`src/rtl/cfg_rr_arbiter_hold.sv`:
```
// N-way bus arbiter: fixed-priority or round-robin per cycle, with optional
// bounded grant hold. Grant, index and timeout are all registered outputs.
module cfg_rr_arbiter_hold #(
  parameter int N        = 4,
  parameter int MAX_HOLD = 8
) (
  input  logic                 clk,
  input  logic                 rst,
  input  logic [N-1:0]         req,
  input  logic                 mode,
  input  logic                 hold_en,
  output logic [N-1:0]         gnt,
  output logic                 gnt_valid,
  output logic [$clog2(N)-1:0] gnt_idx,
  output logic                 timeout
);
  localparam int IDX_W = $clog2(N);
  localparam int CNT_W = $clog2(MAX_HOLD + 1);

  typedef enum logic {IDLE, OWN} state_t;

  state_t             state_q, state_d;
  logic [CNT_W-1:0]   cnt_q, cnt_d;
  logic [IDX_W-1:0]   last_q, last_d;
  logic [IDX_W-1:0]   idx_d, arb_idx;
  logic [N-1:0]       gnt_d, arb_vec;
  logic               vld_d, to_d, arb_hit;
  logic               keep, expire;

  // Owner still requesting with hold enabled; expire when its budget is spent.
  assign keep    = (state_q == OWN) && hold_en && req[gnt_idx];
  assign expire  = keep && (cnt_q == CNT_W'(MAX_HOLD));
  assign arb_vec = expire ? (req & ~gnt) : req;

  // Descending scan so the last hit is the highest-priority candidate.
  always_comb begin
    int               j;
    logic [IDX_W-1:0] jj;
    arb_hit = 1'b0;
    arb_idx = '0;
    j       = 0;
    jj      = '0;
    for (int k = N; k >= 1; k--) begin
      if (mode) j = (int'(last_q) + k) % N;
      else      j = k - 1;
      jj = IDX_W'(j);
      if (arb_vec[jj]) begin
        arb_hit = 1'b1;
        arb_idx = jj;
      end
    end
  end

  always_comb begin
    state_d = IDLE;
    vld_d   = 1'b0;
    idx_d   = '0;
    cnt_d   = '0;
    last_d  = last_q;
    to_d    = expire;
    if (keep && !expire) begin
      state_d = OWN;
      vld_d   = 1'b1;
      idx_d   = gnt_idx;
      cnt_d   = cnt_q + CNT_W'(1);
    end else if (arb_hit) begin
      state_d = OWN;
      vld_d   = 1'b1;
      idx_d   = arb_idx;
      cnt_d   = CNT_W'(1);
      last_d  = arb_idx;
    end else if (expire) begin
      // Sole requester timed out: regrant it with a fresh budget.
      state_d = OWN;
      vld_d   = 1'b1;
      idx_d   = gnt_idx;
      cnt_d   = CNT_W'(1);
      last_d  = gnt_idx;
    end
  end

  for (genvar i = 0; i < N; i++) begin : g_dec
    assign gnt_d[i] = vld_d && (idx_d == IDX_W'(i));
  end

  always_ff @(posedge clk or posedge rst) begin
    if (rst) begin
      state_q   <= IDLE;
      cnt_q     <= '0;
      last_q    <= IDX_W'(N - 1);
      gnt       <= '0;
      gnt_valid <= 1'b0;
      gnt_idx   <= '0;
      timeout   <= 1'b0;
    end else begin
      state_q   <= state_d;
      cnt_q     <= cnt_d;
      last_q    <= last_d;
      gnt       <= gnt_d;
      gnt_valid <= vld_d;
      gnt_idx   <= idx_d;
      timeout   <= to_d;
    end
  end
endmodule

```
`config.mk`:
```
export PLATFORM = asap7
export DESIGN_NAME = cfg_rr_arbiter_hold
export DESIGN_NICKNAME = d
export VERILOG_FILES = /design/src/rtl/cfg_rr_arbiter_hold.sv
export SDC_FILE = /design/constraint.sdc
export NUM_CORES = 1
export LEC_CHECK = 0
export ABC_CLOCK_PERIOD_IN_PS = 630
export BUFFER_PORTS_ARGS = -buffer_cell BUFx3_ASAP7_75t_R
export CAP_MARGIN = 25
export CORE_UTILIZATION = 50
export CORNER = BC
export DETAILED_ROUTE_END_ITERATION = 8
export PLACE_DENSITY_LB_ADDON = 0.12
export RECOVER_POWER = 50
export SLEW_MARGIN = 20
export SYNTH_ARGS = -nofsm -noshare
export SYNTH_HDL_FRONTEND = slang
export SYNTH_SLANG_ARGS = --single-unit
```
`constraint.sdc`:
```
# times in ps, capacitances in fF
create_clock -name clk -period 630 [get_ports clk]
set_input_delay 31.5 -clock clk [delete_from_list [all_inputs] [get_ports clk]]
set_output_delay 31.5 -clock clk [all_outputs]
set_load 5 [all_outputs]
```
==> qor.yml, run 1 <==
grt:
  m3_usage_pct: 13.5
  use_m4_pct: 1.41
  grt_max_degree: 19
  grt_pass1_wl_um: 471
  gr-total-overflow: 0
  busiest_layer: "M3"
  track_usage_pct: 6.25
  grt_pass1_vias: 1112
  grt_use_m2_pct: 12.7
cts:
  clk_path_buf_depth: 2
  clk_latency_ps: 30
  cts_buffers: 3
  cts_root_buf: "BUFx2"
  ctsResizeCount: 0
  cts_setup_buffers: 0
  ctsHoldBuffers: 0
  path_clk_slew_ps: 16
  cts_tree: "done"
  ctsHtreeMaxLevel: 1
  cts.sinks: 14
hold_path:
  hp-class: "in -> async"
placement:
  place_ws_ps: 348
  placedCellCount: 182
  place_hpwl_um: 232
  place_area_um2: 18.3
  io_buffers: 15
  place.gp.congestion: 0.516
pwr:
  power_density_nw_per_um2: 11500
  intPower_uw: 117
  share_comb_of_total_power_pct: 63.1
  swShare_pct: 45.0
  vdd_drop_max_mv: 4.48
  p_leak_nw: 9.57
  switchingPower_uw: 95.5
  p_clk_share_pct: 7.5
  pwr-share-seq_pct: 29.4
sta:
  max_freq_mhz: 3480
  relSlewSlack_pct: 69.7
  setup_viol: 0
  timing.final.ws_setup_ps: 343
  fin_skew_ps: 1.82
  period_share_pct: 45.6
  holdWs_ps: 18.5
  final-max-slew-violation-count: 0
  finalHoldViolCount: 0
  rsz0062_at_grt: "no"
  tightest_slew_ps: 97.0
  period_minus_slack_ps: 287
  totalNegativeSetupSlack_ps: 0
worst_setup_path:
  arrival_ps: 304
  required_ps: 647
  criticalPathCategory: "reg -> reg"
  crit_path_end_kind: "register"
  startpoint_type: "register"
  cp_max_fo: 18
layout:
  design_area_um2: 18.4
  insertedDiodeCount: 0
  areaGrowthSynthToFinish_pct: 16.0
  fillCellCount: 170
  mostFrequentLayoutCells: "DFFASRHQNx1 (14), TIEHIx1 (14), OA21x2 (12)"
  finalNonFillerCells: 185
  layout-drive-gt1-share_pct: 42.8
  multiInputGateArea_um2: 9.08
  final_nets: 155
  ff_latch_area_um2: 5.31
floorplanning:
  die_area_um2: 58.3
  die_x_um: 7.64
  fp.dieH_um: 7.64
  start_util_pct: 52.9
  io_pins: 16
  core_area_um2: 30.0
  fp-row-count: 20
route:
  firstDrtPassIters: 3
  wl_m4_um: 18
  dr_wl_m3_um: 146
  wl_m2_um: 106
  drcViolationCount: 0
  vias: 1116
  ant_nets: 0
  drtIter0Drc: 18
  routed_wl_um: 281
  vias_per_cell: 6.03
  wl_per_cell_um: 1.52
logic_synthesis:
  yosysWarnings: 1
  yosys.area_share.simple_pct: 26.9
  ys_types: 36
  ys_seq_elements: 14
  synth_area_um2: 15.9
  yosysTopAreaCell: "DFFASRHQNx1"
  yosysSeqAreaShare_pct: 33.4
  synth_top_area_share_pct: 33.4
  synth_fa_ha_area_share_pct: 0
  syn_inst: 119
  synth_compound_area_share_pct: 27.2
  synth_comb_area_leader: "compound AO/OA/AOI/OAI gates"
  ys_top_cells_by_area: "DFFASRHQNx1 (33%), OA21x2 (7.7%), AND3x1 (4.4%), AO21x1 (3.9%), BUFx6f (3.7%)"
  postSynthAreaPerCell_um2: 0.134
  synth_xor_area_share_pct: 3.03
run:
  maxCapViolCount: 0
status:
  outcome: "finished, final reports clean"
## registers in the layout (all words and copies together), names as in the netlist
name / count
gnt_idx: 2
timeout: 1
state_q: 1
cnt_q: 4
last_q: 2
gnt: 4
## stage by stage
step	util, %	power, mW
3_5_place_dp	60.9	0.198
5_1_grt	61.4	0.220
3_3_place_gp	60.9	0.197
4_1_cts	61.6	0.214
2_1_floorplan	-	0.184
6_report	61.4	0.212
## power by group through the flow
stage	Clock [mW]	Combinational (mW)	Sequential, mW
floorplan	0	0.126	0.0579
CTS	0.0162	0.135	0.0625
finish	0.0159	0.134	0.0624
global placement	0	0.134	0.0628
detailed placement	0	0.135	0.0634
global route	0.0172	0.139	0.0636
## layer usage
layer / share of wire, % / vias to the layer above
M7: 0 / -
M6: 0 / 0
M5: 3.9 / 0
M4: 6.4 / 14
M3: 52 / 46
M2: 38 / 607
M1: - / 449
## layout make-up
type                       count  area share, %
sequential                    14           28.8
tie                           14           3.32
tap                           40           6.33
clock buffer                   3           1.19
timing repair buffer          15           6.72
multi-input combinational     83           49.3
inverter                      16           4.35
## cell usage after synthesis
cell type	n
AOI21x1	2
OA31x2	1
OR3x1	4
AOI221x1	1
INVx4	1
OA211x2	3
XOR2x2	1
AO211x2	1
AO221x1	1
NAND2x1	6
AO21x1	7
AND4x2	2
AND4x1	1
OR2x4	3
INVx2	4
NAND2x2	1
AND3x1	8
TIEHIx1	1
AOI22x1	2
OAI21x1	3
NOR2x2	1
BUFx2	1
INVx1	11
OR4x1	1
OR4x2	2
AOI211x1	2
XNOR2x2	2
OR2x2	3
OA21x2	12
AO32x1	1
NOR2x1	5
AND3x2	1
BUFx6f	4
AND2x4	1
DFFASRHQNx1	14
AND2x2	5
## worst max-delay path, stage by stage (launching register included)
cell         delay, ps
DFFASRHQNx1         54
AND2x2              22
AO21x1              17
AOI22x1             46
OA21x2              34
OR4x2               22
AO211x2             22
OA31x2              30
AND3x2              23
## path summary, 6_finish.rpt
check / cells past startpoint / slack (ps) / endpoint / startpoint
worst min-delay path: 2 / 19 / gnt[0] / rst
worst max register to register: 8 / 343 / gnt[0] / gnt_idx[0]
max in group asynchronous: 2 / 572 / last_q[1] / rst
worst min register to register: 2 / 57 / cnt_q[3] / cnt_q[3]
min in group clk: 4 / 54 / cnt_q[1] / hold_en
worst max-delay path: 8 / 343 / gnt[0] / gnt_idx[0]
## kinds of logic (layout without fill, tap and decap cells)
logic type,after synthesis,after routing
other,1,14
xor gates and xnor gates,3,3
and+or+nand+nor,44,44
AOI/OAI and AO/OA,36,36
DFF,14,14
buffers and inverters,21,34
Power figures use the tool's default switching activity.
==> run 2, diff against run 1 <==
--- a/config.mk
+++ b/config.mk
@@ -5,7 +5,7 @@
 export SDC_FILE = /design/constraint.sdc
 export NUM_CORES = 1
 export LEC_CHECK = 0
-export ABC_CLOCK_PERIOD_IN_PS = 630
+export ABC_CLOCK_PERIOD_IN_PS = 250
 export BUFFER_PORTS_ARGS = -buffer_cell BUFx3_ASAP7_75t_R
 export CAP_MARGIN = 25
 export CORE_UTILIZATION = 50
==> constraint.sdc (replaced) <==
# times in ps, capacitances in fF
create_clock -name clk -period 250 [get_ports clk]
set_input_delay 12.5 -clock clk [delete_from_list [all_inputs] [get_ports clk]]
set_output_delay 12.5 -clock clk [all_outputs]
set_load 5 [all_outputs]
==> qor.yml, run 2 (same netlist as run 1, synthesis figures left out) <==
status:
  outcome: "finished with violations"  # was finished, final reports clean
  violations: "setup timing"
route:
  ant_nets: 0  # unchanged
  routed_wl_um: 337  # was 281 um
  wl_m2_um: 115  # was 106 um
  vias_per_cell: 6.17  # was 6.03
  wl_per_cell_um: 1.54  # was 1.52 um
  firstDrtPassIters: 3  # unchanged
  wl_m4_um: 26  # was 18 um
  drcViolationCount: 0  # unchanged
  vias: 1351  # was 1,116
  dr_wl_m3_um: 182  # was 146 um
  drtIter0Drc: 1  # was 18
sta:
  rsz0062_at_grt: "yes"  # was no
  final-max-slew-violation-count: 0  # unchanged
  period_share_pct: 101  # was 45.6%
  period_minus_slack_ps: 253  # was 287 ps
  tightest_slew_ps: 90.8  # was 97.0 ps
  relSlewSlack_pct: 71.6  # was 69.7%
  setup_viol: 3  # was 0
  max_freq_mhz: 3950  # was 3480 MHz
  fin_skew_ps: 2.09  # was 1.82 ps
  finalHoldViolCount: 0  # unchanged
  holdWs_ps: 11.6  # was 18.5 ps
  timing.final.ws_setup_ps: -3.14  # was 343 ps
cts:
  cts_tree: "done"  # unchanged
  cts_buffers: 3  # unchanged
  cts_root_buf: "BUFx2"  # unchanged
  path_clk_slew_ps: 18  # was 16 ps
  ctsHtreeMaxLevel: 1  # unchanged
  clk_latency_ps: 31  # was 30 ps
  clk_path_buf_depth: 2  # unchanged
  cts.sinks: 14  # unchanged
grt:
  gr-total-overflow: 0  # unchanged
  grt_pass1_vias: 1297  # was 1,112
  grt_pass1_wl_um: 570  # was 471 um
  track_usage_pct: 7.55  # was 6.25%
  grt_max_degree: 15  # was 19
hold_path:
  hp-class: "in -> async"  # unchanged
placement:
  place_hpwl_um: 259  # was 232 um
  place.gp.congestion: 0.493  # was 0.516
  io_buffers: 15  # unchanged
layout:
  areaGrowthSynthToFinish_pct: 37.4  # was 16.0%
  reg.largest.list: "cnt_q (4), gnt (4)"  # unchanged
  layout-drive-gt1-share_pct: 55.9  # was 42.8%
  final_common_cell: "BUFx3"
  final_nets: 189  # was 155
  insertedDiodeCount: 0  # unchanged
  mostFrequentLayoutCells: "BUFx3 (44), DFFASRHQNx1 (14), TIEHIx1 (14)"  # was DFFASRHQNx1 (14), TIEHIx1 (14), OA21x2 (12)
floorplanning:
  die_x_um: 7.64  # unchanged
  io_pins: 16  # unchanged
  start_util_pct: 52.9  # unchanged
  fp.dieH_um: 7.64  # unchanged
  core_area_um2: 30.0  # unchanged
  die_area_um2: 58.3  # unchanged
  fp-row-count: 20  # unchanged
pwr:
  vdd_drop_max_mv: 10.5  # was 4.48 mV
  p_leak_nw: 13.4  # was 9.57 nW
  finalPower_uw: 665  # was 212 uW
  power_density_nw_per_um2: 30500  # was 11,500 nW/um^2
worst_setup_path:
  startpoint_type: "register"  # unchanged
  criticalPathCategory: "reg -> reg"  # unchanged
  required_ps: 269  # was 647 ps
  crit_path_end_kind: "register"  # unchanged
  arrival_ps: 272  # was 304 ps
  cp_max_fo: 5  # was 18
run:
  maxCapViolCount: 0  # unchanged
## run 2: changes by cell type in the layout (fill, tap and decap cells not counted), sizes merged
cell,delta
BUF,+33
AOI22,+1
## run 2: worst paths after layout
kind	from	end	slack, ps	cells past startpoint
max	last_q[0]	gnt[3]	-3	9
min	rst	cnt_q[0]	12	3
max reg2reg	last_q[0]	gnt[3]	-3	9
min in group clk	hold_en	cnt_q[2]	37	5
min reg2reg	last_q[1]	last_q[1]	66	3
max in group asynchronous	rst	last_q[0]	197	3
## run 2: final cells by class
type | count | area (um^2)
clock buffers | 3 | 0.219
fillers | 169 | 8.19
inverters | 16 | 0.802
multi-input cells | 84 | 9.45
flip-flops and latches | 14 | 5.31
well taps | 40 | 1.17
tie cells | 14 | 0.612
repair buffers | 48 | 4.29
## run 2: critical path, stage by stage (launching register included)
cell and delay (ps):
DFFASRHQNx1 58, AND3x1 18, AO21x1 16, OR2x4 22, OA21x2 21, OR4x2 37, AO211x2 19, OA31x2 26
BUFx3 17, NOR2x1 7
## run 2: layer usage
metal  part of all wire (%)  up-vias  global-route usage [%]
M2                       34      746                    15.7
M3                       54       71                    16.7
M7                        0        -                       0
M1                        -      520                       -
M4                      7.7       14                    1.77
M6                        0        0                       0
M5                      3.6        0                    2.45
## run 2: per-stage QoR
step                      cells  cell area (um^2)  utilization (%)  setup TNS [ps]  setup WS [ps]
after floorplan             132              16.5                -               0          0.195
after global placement      200              19.9             66.1           -1.63          -1.63
after detailed placement    200              19.9             66.1           -8.86          -4.90
after CTS                   214              21.3             70.8           -6.50          -3.91
after global routing        219              21.8             72.7           -32.1          -9.87
final                       219              21.8             72.7           -6.54          -3.14
## run 2: repair_timing
item,CTS,global route
setup buffers,9,5
setup endpoints to repair,2,6
gates resized for setup,2,5
pin swaps,8,12
endpoints found under the hold margin,12,0
gates cloned,1,0
hold buffers,1,0
## run 2: where the power goes
| part | total, mW | internal [mW] | leakage (nW) | switching (mW) |
|---|---|---|---|---|
| Combinational | 0.481 | 0.257 | 11.7 | 0.224 |
| Clock | 0.0418 | 0.0163 | 0.130 | 0.0255 |
| Sequential | 0.143 | 0.116 | 1.57 | 0.0266 |
==> run 3, diff against run 2 <==
--- a/config.mk
+++ b/config.mk
@@ -5,14 +5,16 @@
 export SDC_FILE = /design/constraint.sdc
 export NUM_CORES = 1
 export LEC_CHECK = 0
+export ABC_AREA = 1
 export ABC_CLOCK_PERIOD_IN_PS = 250
-export BUFFER_PORTS_ARGS = -buffer_cell BUFx3_ASAP7_75t_R
 export CAP_MARGIN = 25
 export CORE_UTILIZATION = 50
 export CORNER = BC
 export DETAILED_ROUTE_END_ITERATION = 8
+export DONT_BUFFER_PORTS = 1
 export PLACE_DENSITY_LB_ADDON = 0.12
 export RECOVER_POWER = 50
+export SETUP_SLACK_MARGIN = 50.0
 export SLEW_MARGIN = 20
 export SYNTH_ARGS = -nofsm -noshare
 export SYNTH_HDL_FRONTEND = slang
==> qor.yml, run 3 <==
worst_setup_path:
  startpoint_type: "register"  # unchanged
  criticalPathCategory: "reg -> reg"  # unchanged
  crit_path_end_kind: "register"  # unchanged
  required_ps: 268  # was 269 ps
  arrival_ps: 273  # was 272 ps
  cp_max_fo: 5  # unchanged
cts:
  clk_latency_ps: 31  # about the same
  clk_path_buf_depth: 2  # unchanged
  cts_tree: "done"  # unchanged
  cts_buffers: 3  # unchanged
  ctsHtreeMaxLevel: 1  # unchanged
  cts.sinks: 14  # unchanged
  cts_root_buf: "BUFx2"  # unchanged
  path_clk_slew_ps: 19  # was 18 ps
logic_synthesis:
  async_reset_ff_share_pct: 100  # unchanged
  synthFlopType: "DFFASRHQNx1"  # unchanged
  synth_area_um2: 19.6  # was 15.9 um^2
  synth_xor_area_share_pct: 0.820  # was 3.03%
  synth_top_area_share_pct: 27.1  # was 33.4%
  yosysTopAreaCell: "DFFASRHQNx1"  # unchanged
  ys_top_cells_by_area: "DFFASRHQNx1 (27%), AOI21x1 (12%), OAI21x1 (12%), NAND2x1 (9.4%), NOR2x1 (6.7%)"  # was DFFASRHQNx1 (33%), OA21x2 (7.7%), AND3x1 (4.4%), AO21x1 (3.9%), BUFx6f (3.7%)
  postSynthAreaPerCell_um2: 0.124  # was 0.134 um^2
  synth_fa_ha_area_share_pct: 0  # unchanged
  synth_compound_area_share_pct: 26.0  # was 27.2%
  synth_comb_area_leader: "simple AND/OR/NAND/NOR gates"  # was compound AO/OA/AOI/OAI gates
  synth_commonest_cells: "INVx1 (24), NAND2x1 (21), AOI21x1 (20), OAI21x1 (20), NOR2x1 (15)"  # was DFFASRHQNx1 (14), OA21x2 (12), INVx1 (11)
  ys_seq_elements: 14  # unchanged
  yosysWarnings: 1  # unchanged
  yosys.area_share.simple_pct: 35.4  # was 26.9%
  yosysSeqAreaShare_pct: 27.1  # was 33.4%
  synth_most_common_cell: "INVx1"  # was DFFASRHQNx1
  syn_inst: 158  # was 119
  ys_types: 24  # was 36
route:
  vias: 1344  # was 1,351
  firstDrtPassIters: 2  # was 3
  routed_wl_um: 358  # was 337 um
  drcViolationCount: 0  # unchanged
  vias_per_cell: 5.53  # was 6.17
  wl_per_cell_um: 1.47  # was 1.54 um
  drtIter0Drc: 7  # was 1
  ant_nets: 0  # unchanged
pwr:
  power_density_nw_per_um2: 28200  # was 30,500 nW/um^2
  vdd_drop_max_mv: 7.45  # was 10.5 mV
  pwr-share-seq_pct: 21.2  # was 21.5%
  share_comb_of_total_power_pct: 69.6  # was 72.3%
  intPower_uw: 319  # was 390 uW
  swShare_pct: 52.7  # was 41.4%
  p_clk_share_pct: 9.2  # was 6.3%
  p_leak_nw: 13.1  # was 13.4 nW
  switchingPower_uw: 356  # was 276 uW
floorplanning:
  fp.dieH_um: 8.25  # was 7.64 um
  fp-row-count: 22  # was 20
  core_area_um2: 36.9  # was 30.0 um^2
  die_area_um2: 68.1  # was 58.3 um^2
  start_util_pct: 53.0  # was 52.9%
  io_pins: 16  # unchanged
  die_x_um: 8.25  # was 7.64 um
layout:
  fillCellCount: 218  # was 169
  areaGrowthSynthToFinish_pct: 22.4  # was 37.4%
  final_nets: 208  # was 189
  finalNonFillerCells: 243  # was 219
  mostFrequentLayoutCells: "INVx1 (24), AOI21x1 (20), NAND2x1 (20), OAI21x1 (20), BUFx3 (19)"  # was BUFx3 (44), DFFASRHQNx1 (14), TIEHIx1 (14)
  final_common_cell: "INVx1"  # was BUFx3
  layout-drive-gt1-share_pct: 32.2  # was 55.9%
  reg.largest.list: "cnt_q (4), gnt (4)"  # unchanged
  design_area_um2: 23.9  # was 21.8 um^2
  insertedDiodeCount: 0  # unchanged
status:
  violations: "setup timing"  # unchanged
  outcome: "finished with violations"  # unchanged
sta:
  final-max-slew-violation-count: 0  # unchanged
  relSlewSlack_pct: 85.9  # was 71.6%
  timing.final.ws_setup_ps: -4.77  # was -3.14 ps
  finalHoldViolCount: 0  # unchanged
  period_share_pct: 102  # was 101%
  fin_skew_ps: 1.99  # was 2.09 ps
  tightest_slew_ps: 45.2  # was 90.8 ps
  max_freq_mhz: 3930  # was 3950 MHz
  rsz0062_at_grt: "yes"  # unchanged
  setup_viol: 6  # was 3
  period_minus_slack_ps: 255  # was 253 ps
grt:
  grt_pass1_wl_um: 602  # was 570 um
  m3_usage_pct: 15.8  # was 16.7%
  gr-total-overflow: 0  # unchanged
  grt_use_m2_pct: 14.7  # was 15.7%
  busiest_layer: "M3"  # unchanged
  use_m4_pct: 1.66  # was 1.77%
  grt_pass1_vias: 1362  # was 1,297
  track_usage_pct: 7.07  # was 7.55%
  grt_max_degree: 13  # was 15
placement:
  place_area_um2: 23.0  # was 19.9 um^2
  place.gp.congestion: 0.551  # was 0.493
  io_buffers: 0  # was 15
  placedCellCount: 233  # was 200
  place_hpwl_um: 308  # was 259 um
hold_path:
  hp-class: "in -> async"  # unchanged
run:
  maxCapViolCount: 0  # unchanged
run 3: cell count changes in the layout (fill, tap and decap cells not counted), sizes merged, moves of 4 or more:
| cell | before | now |
|---|---|---|
| OR3 | 4 | 0 |
| AO21 | 7 | 3 |
| INV | 16 | 32 |
| NOR3 | 0 | 4 |
| BUF | 51 | 30 |
| AND3 | 9 | 2 |
| NOR2 | 6 | 19 |
| AOI21 | 2 | 20 |
| OA21 | 12 | 0 |
| NAND2 | 7 | 28 |
| OAI21 | 3 | 20 |
| OR2 | 6 | 1 |
run 3: worst paths after layout:
check	start	to	slack, ps	depth (start not counted)
max	gnt_idx[0]	gnt[1]	-5	14
min	rst	last_q[1]	3	4
max reg2reg	gnt_idx[0]	gnt[1]	-5	14
min reg2reg	last_q[1]	last_q[1]	44	1
max in group asynchronous	rst	gnt[2]	205	5
min in group clk	req[1]	state_q	12	5
run 3: routing by layer:
| metal | vias up | wire length (um) |
|---|---|---|
| M7 | - | 0 |
| M6 | 0 | 0 |
| M5 | 0 | 9 |
| M4 | 10 | 28 |
| M3 | 57 | 193 |
| M2 | 721 | 126 |
| M1 | 556 | - |
run 3: power groups by stage:
stage | Combinational, mW | Clock [mW] | Sequential, mW
floorplan | 0.389 | 0 | 0.150
global placement | 0.457 | 0 | 0.146
detailed placement | 0.463 | 0 | 0.146
CTS | 0.468 | 0.0629 | 0.144
global route | 0.488 | 0.0652 | 0.145
finish | 0.469 | 0.0618 | 0.143
run 3: area by class of cell:
| class | count | area, um^2 | area share [%] |
|---|---|---|---|
| multi-input combinational | 109 | 12.3 | 51.3 |
| sequential | 14 | 5.31 | 22.2 |
| timing repair buffer | 26 | 2.39 | 9.99 |
| inverter | 32 | 1.68 | 7.00 |
| tap | 44 | 1.28 | 5.36 |
| tie | 14 | 0.612 | 2.56 |
| clock buffer | 4 | 0.394 | 1.64 |
run 3: logic make-up after synthesis:
family | Yosys count
buffers and inverters | 34
XOR/XNOR | 1
AND/OR/NAND/NOR | 64
AO/OA/AOI/OAI | 44
other | 1
flip-flops | 14
run 3: worst max-delay path: stages, from the launching register on:
cell and delay [ps]:
DFFASRHQNx1 44, BUFx6f 20, INVx11 7, NAND2x2 6, AOI21x1 16, NAND3x2 15
OAI21x1 24, NOR2x2 16, OAI21x1 18, NAND2x2 11, INVx2 7, OAI21x1 13
NAND2x2 14, AOI21x1 16, NOR3x1 10
run 3: per-stage QoR:
step / TNS (ps) / hold slack [ps] / total power [mW] / worst slack [ps] / utilization [%]
after CTS: -10.4 / 2.62 / 0.675 / -4.20 / 64.7
after global routing: -76.0 / 1.90 / 0.698 / -13.3 / 64.9
after detailed placement: -25.8 / 22.2 / 0.609 / -7.32 / 62.3
after global placement: -7.71 / 21.3 / 0.603 / -3.53 / 62.3
final: -19.9 / 3.11 / 0.674 / -4.77 / 64.9
after floorplan: -53.9 / 17.4 / 0.539 / -9.05 / -
run 3: repair_timing:
action                                  4_1_cts  5_1_grt
hold buffers                                  4        0
pin swaps                                     6        6
resized for setup                             1        1
setup buffers                                 2        0
endpoints found under the setup margin       10       11
endpoints found under the hold margin        14        0
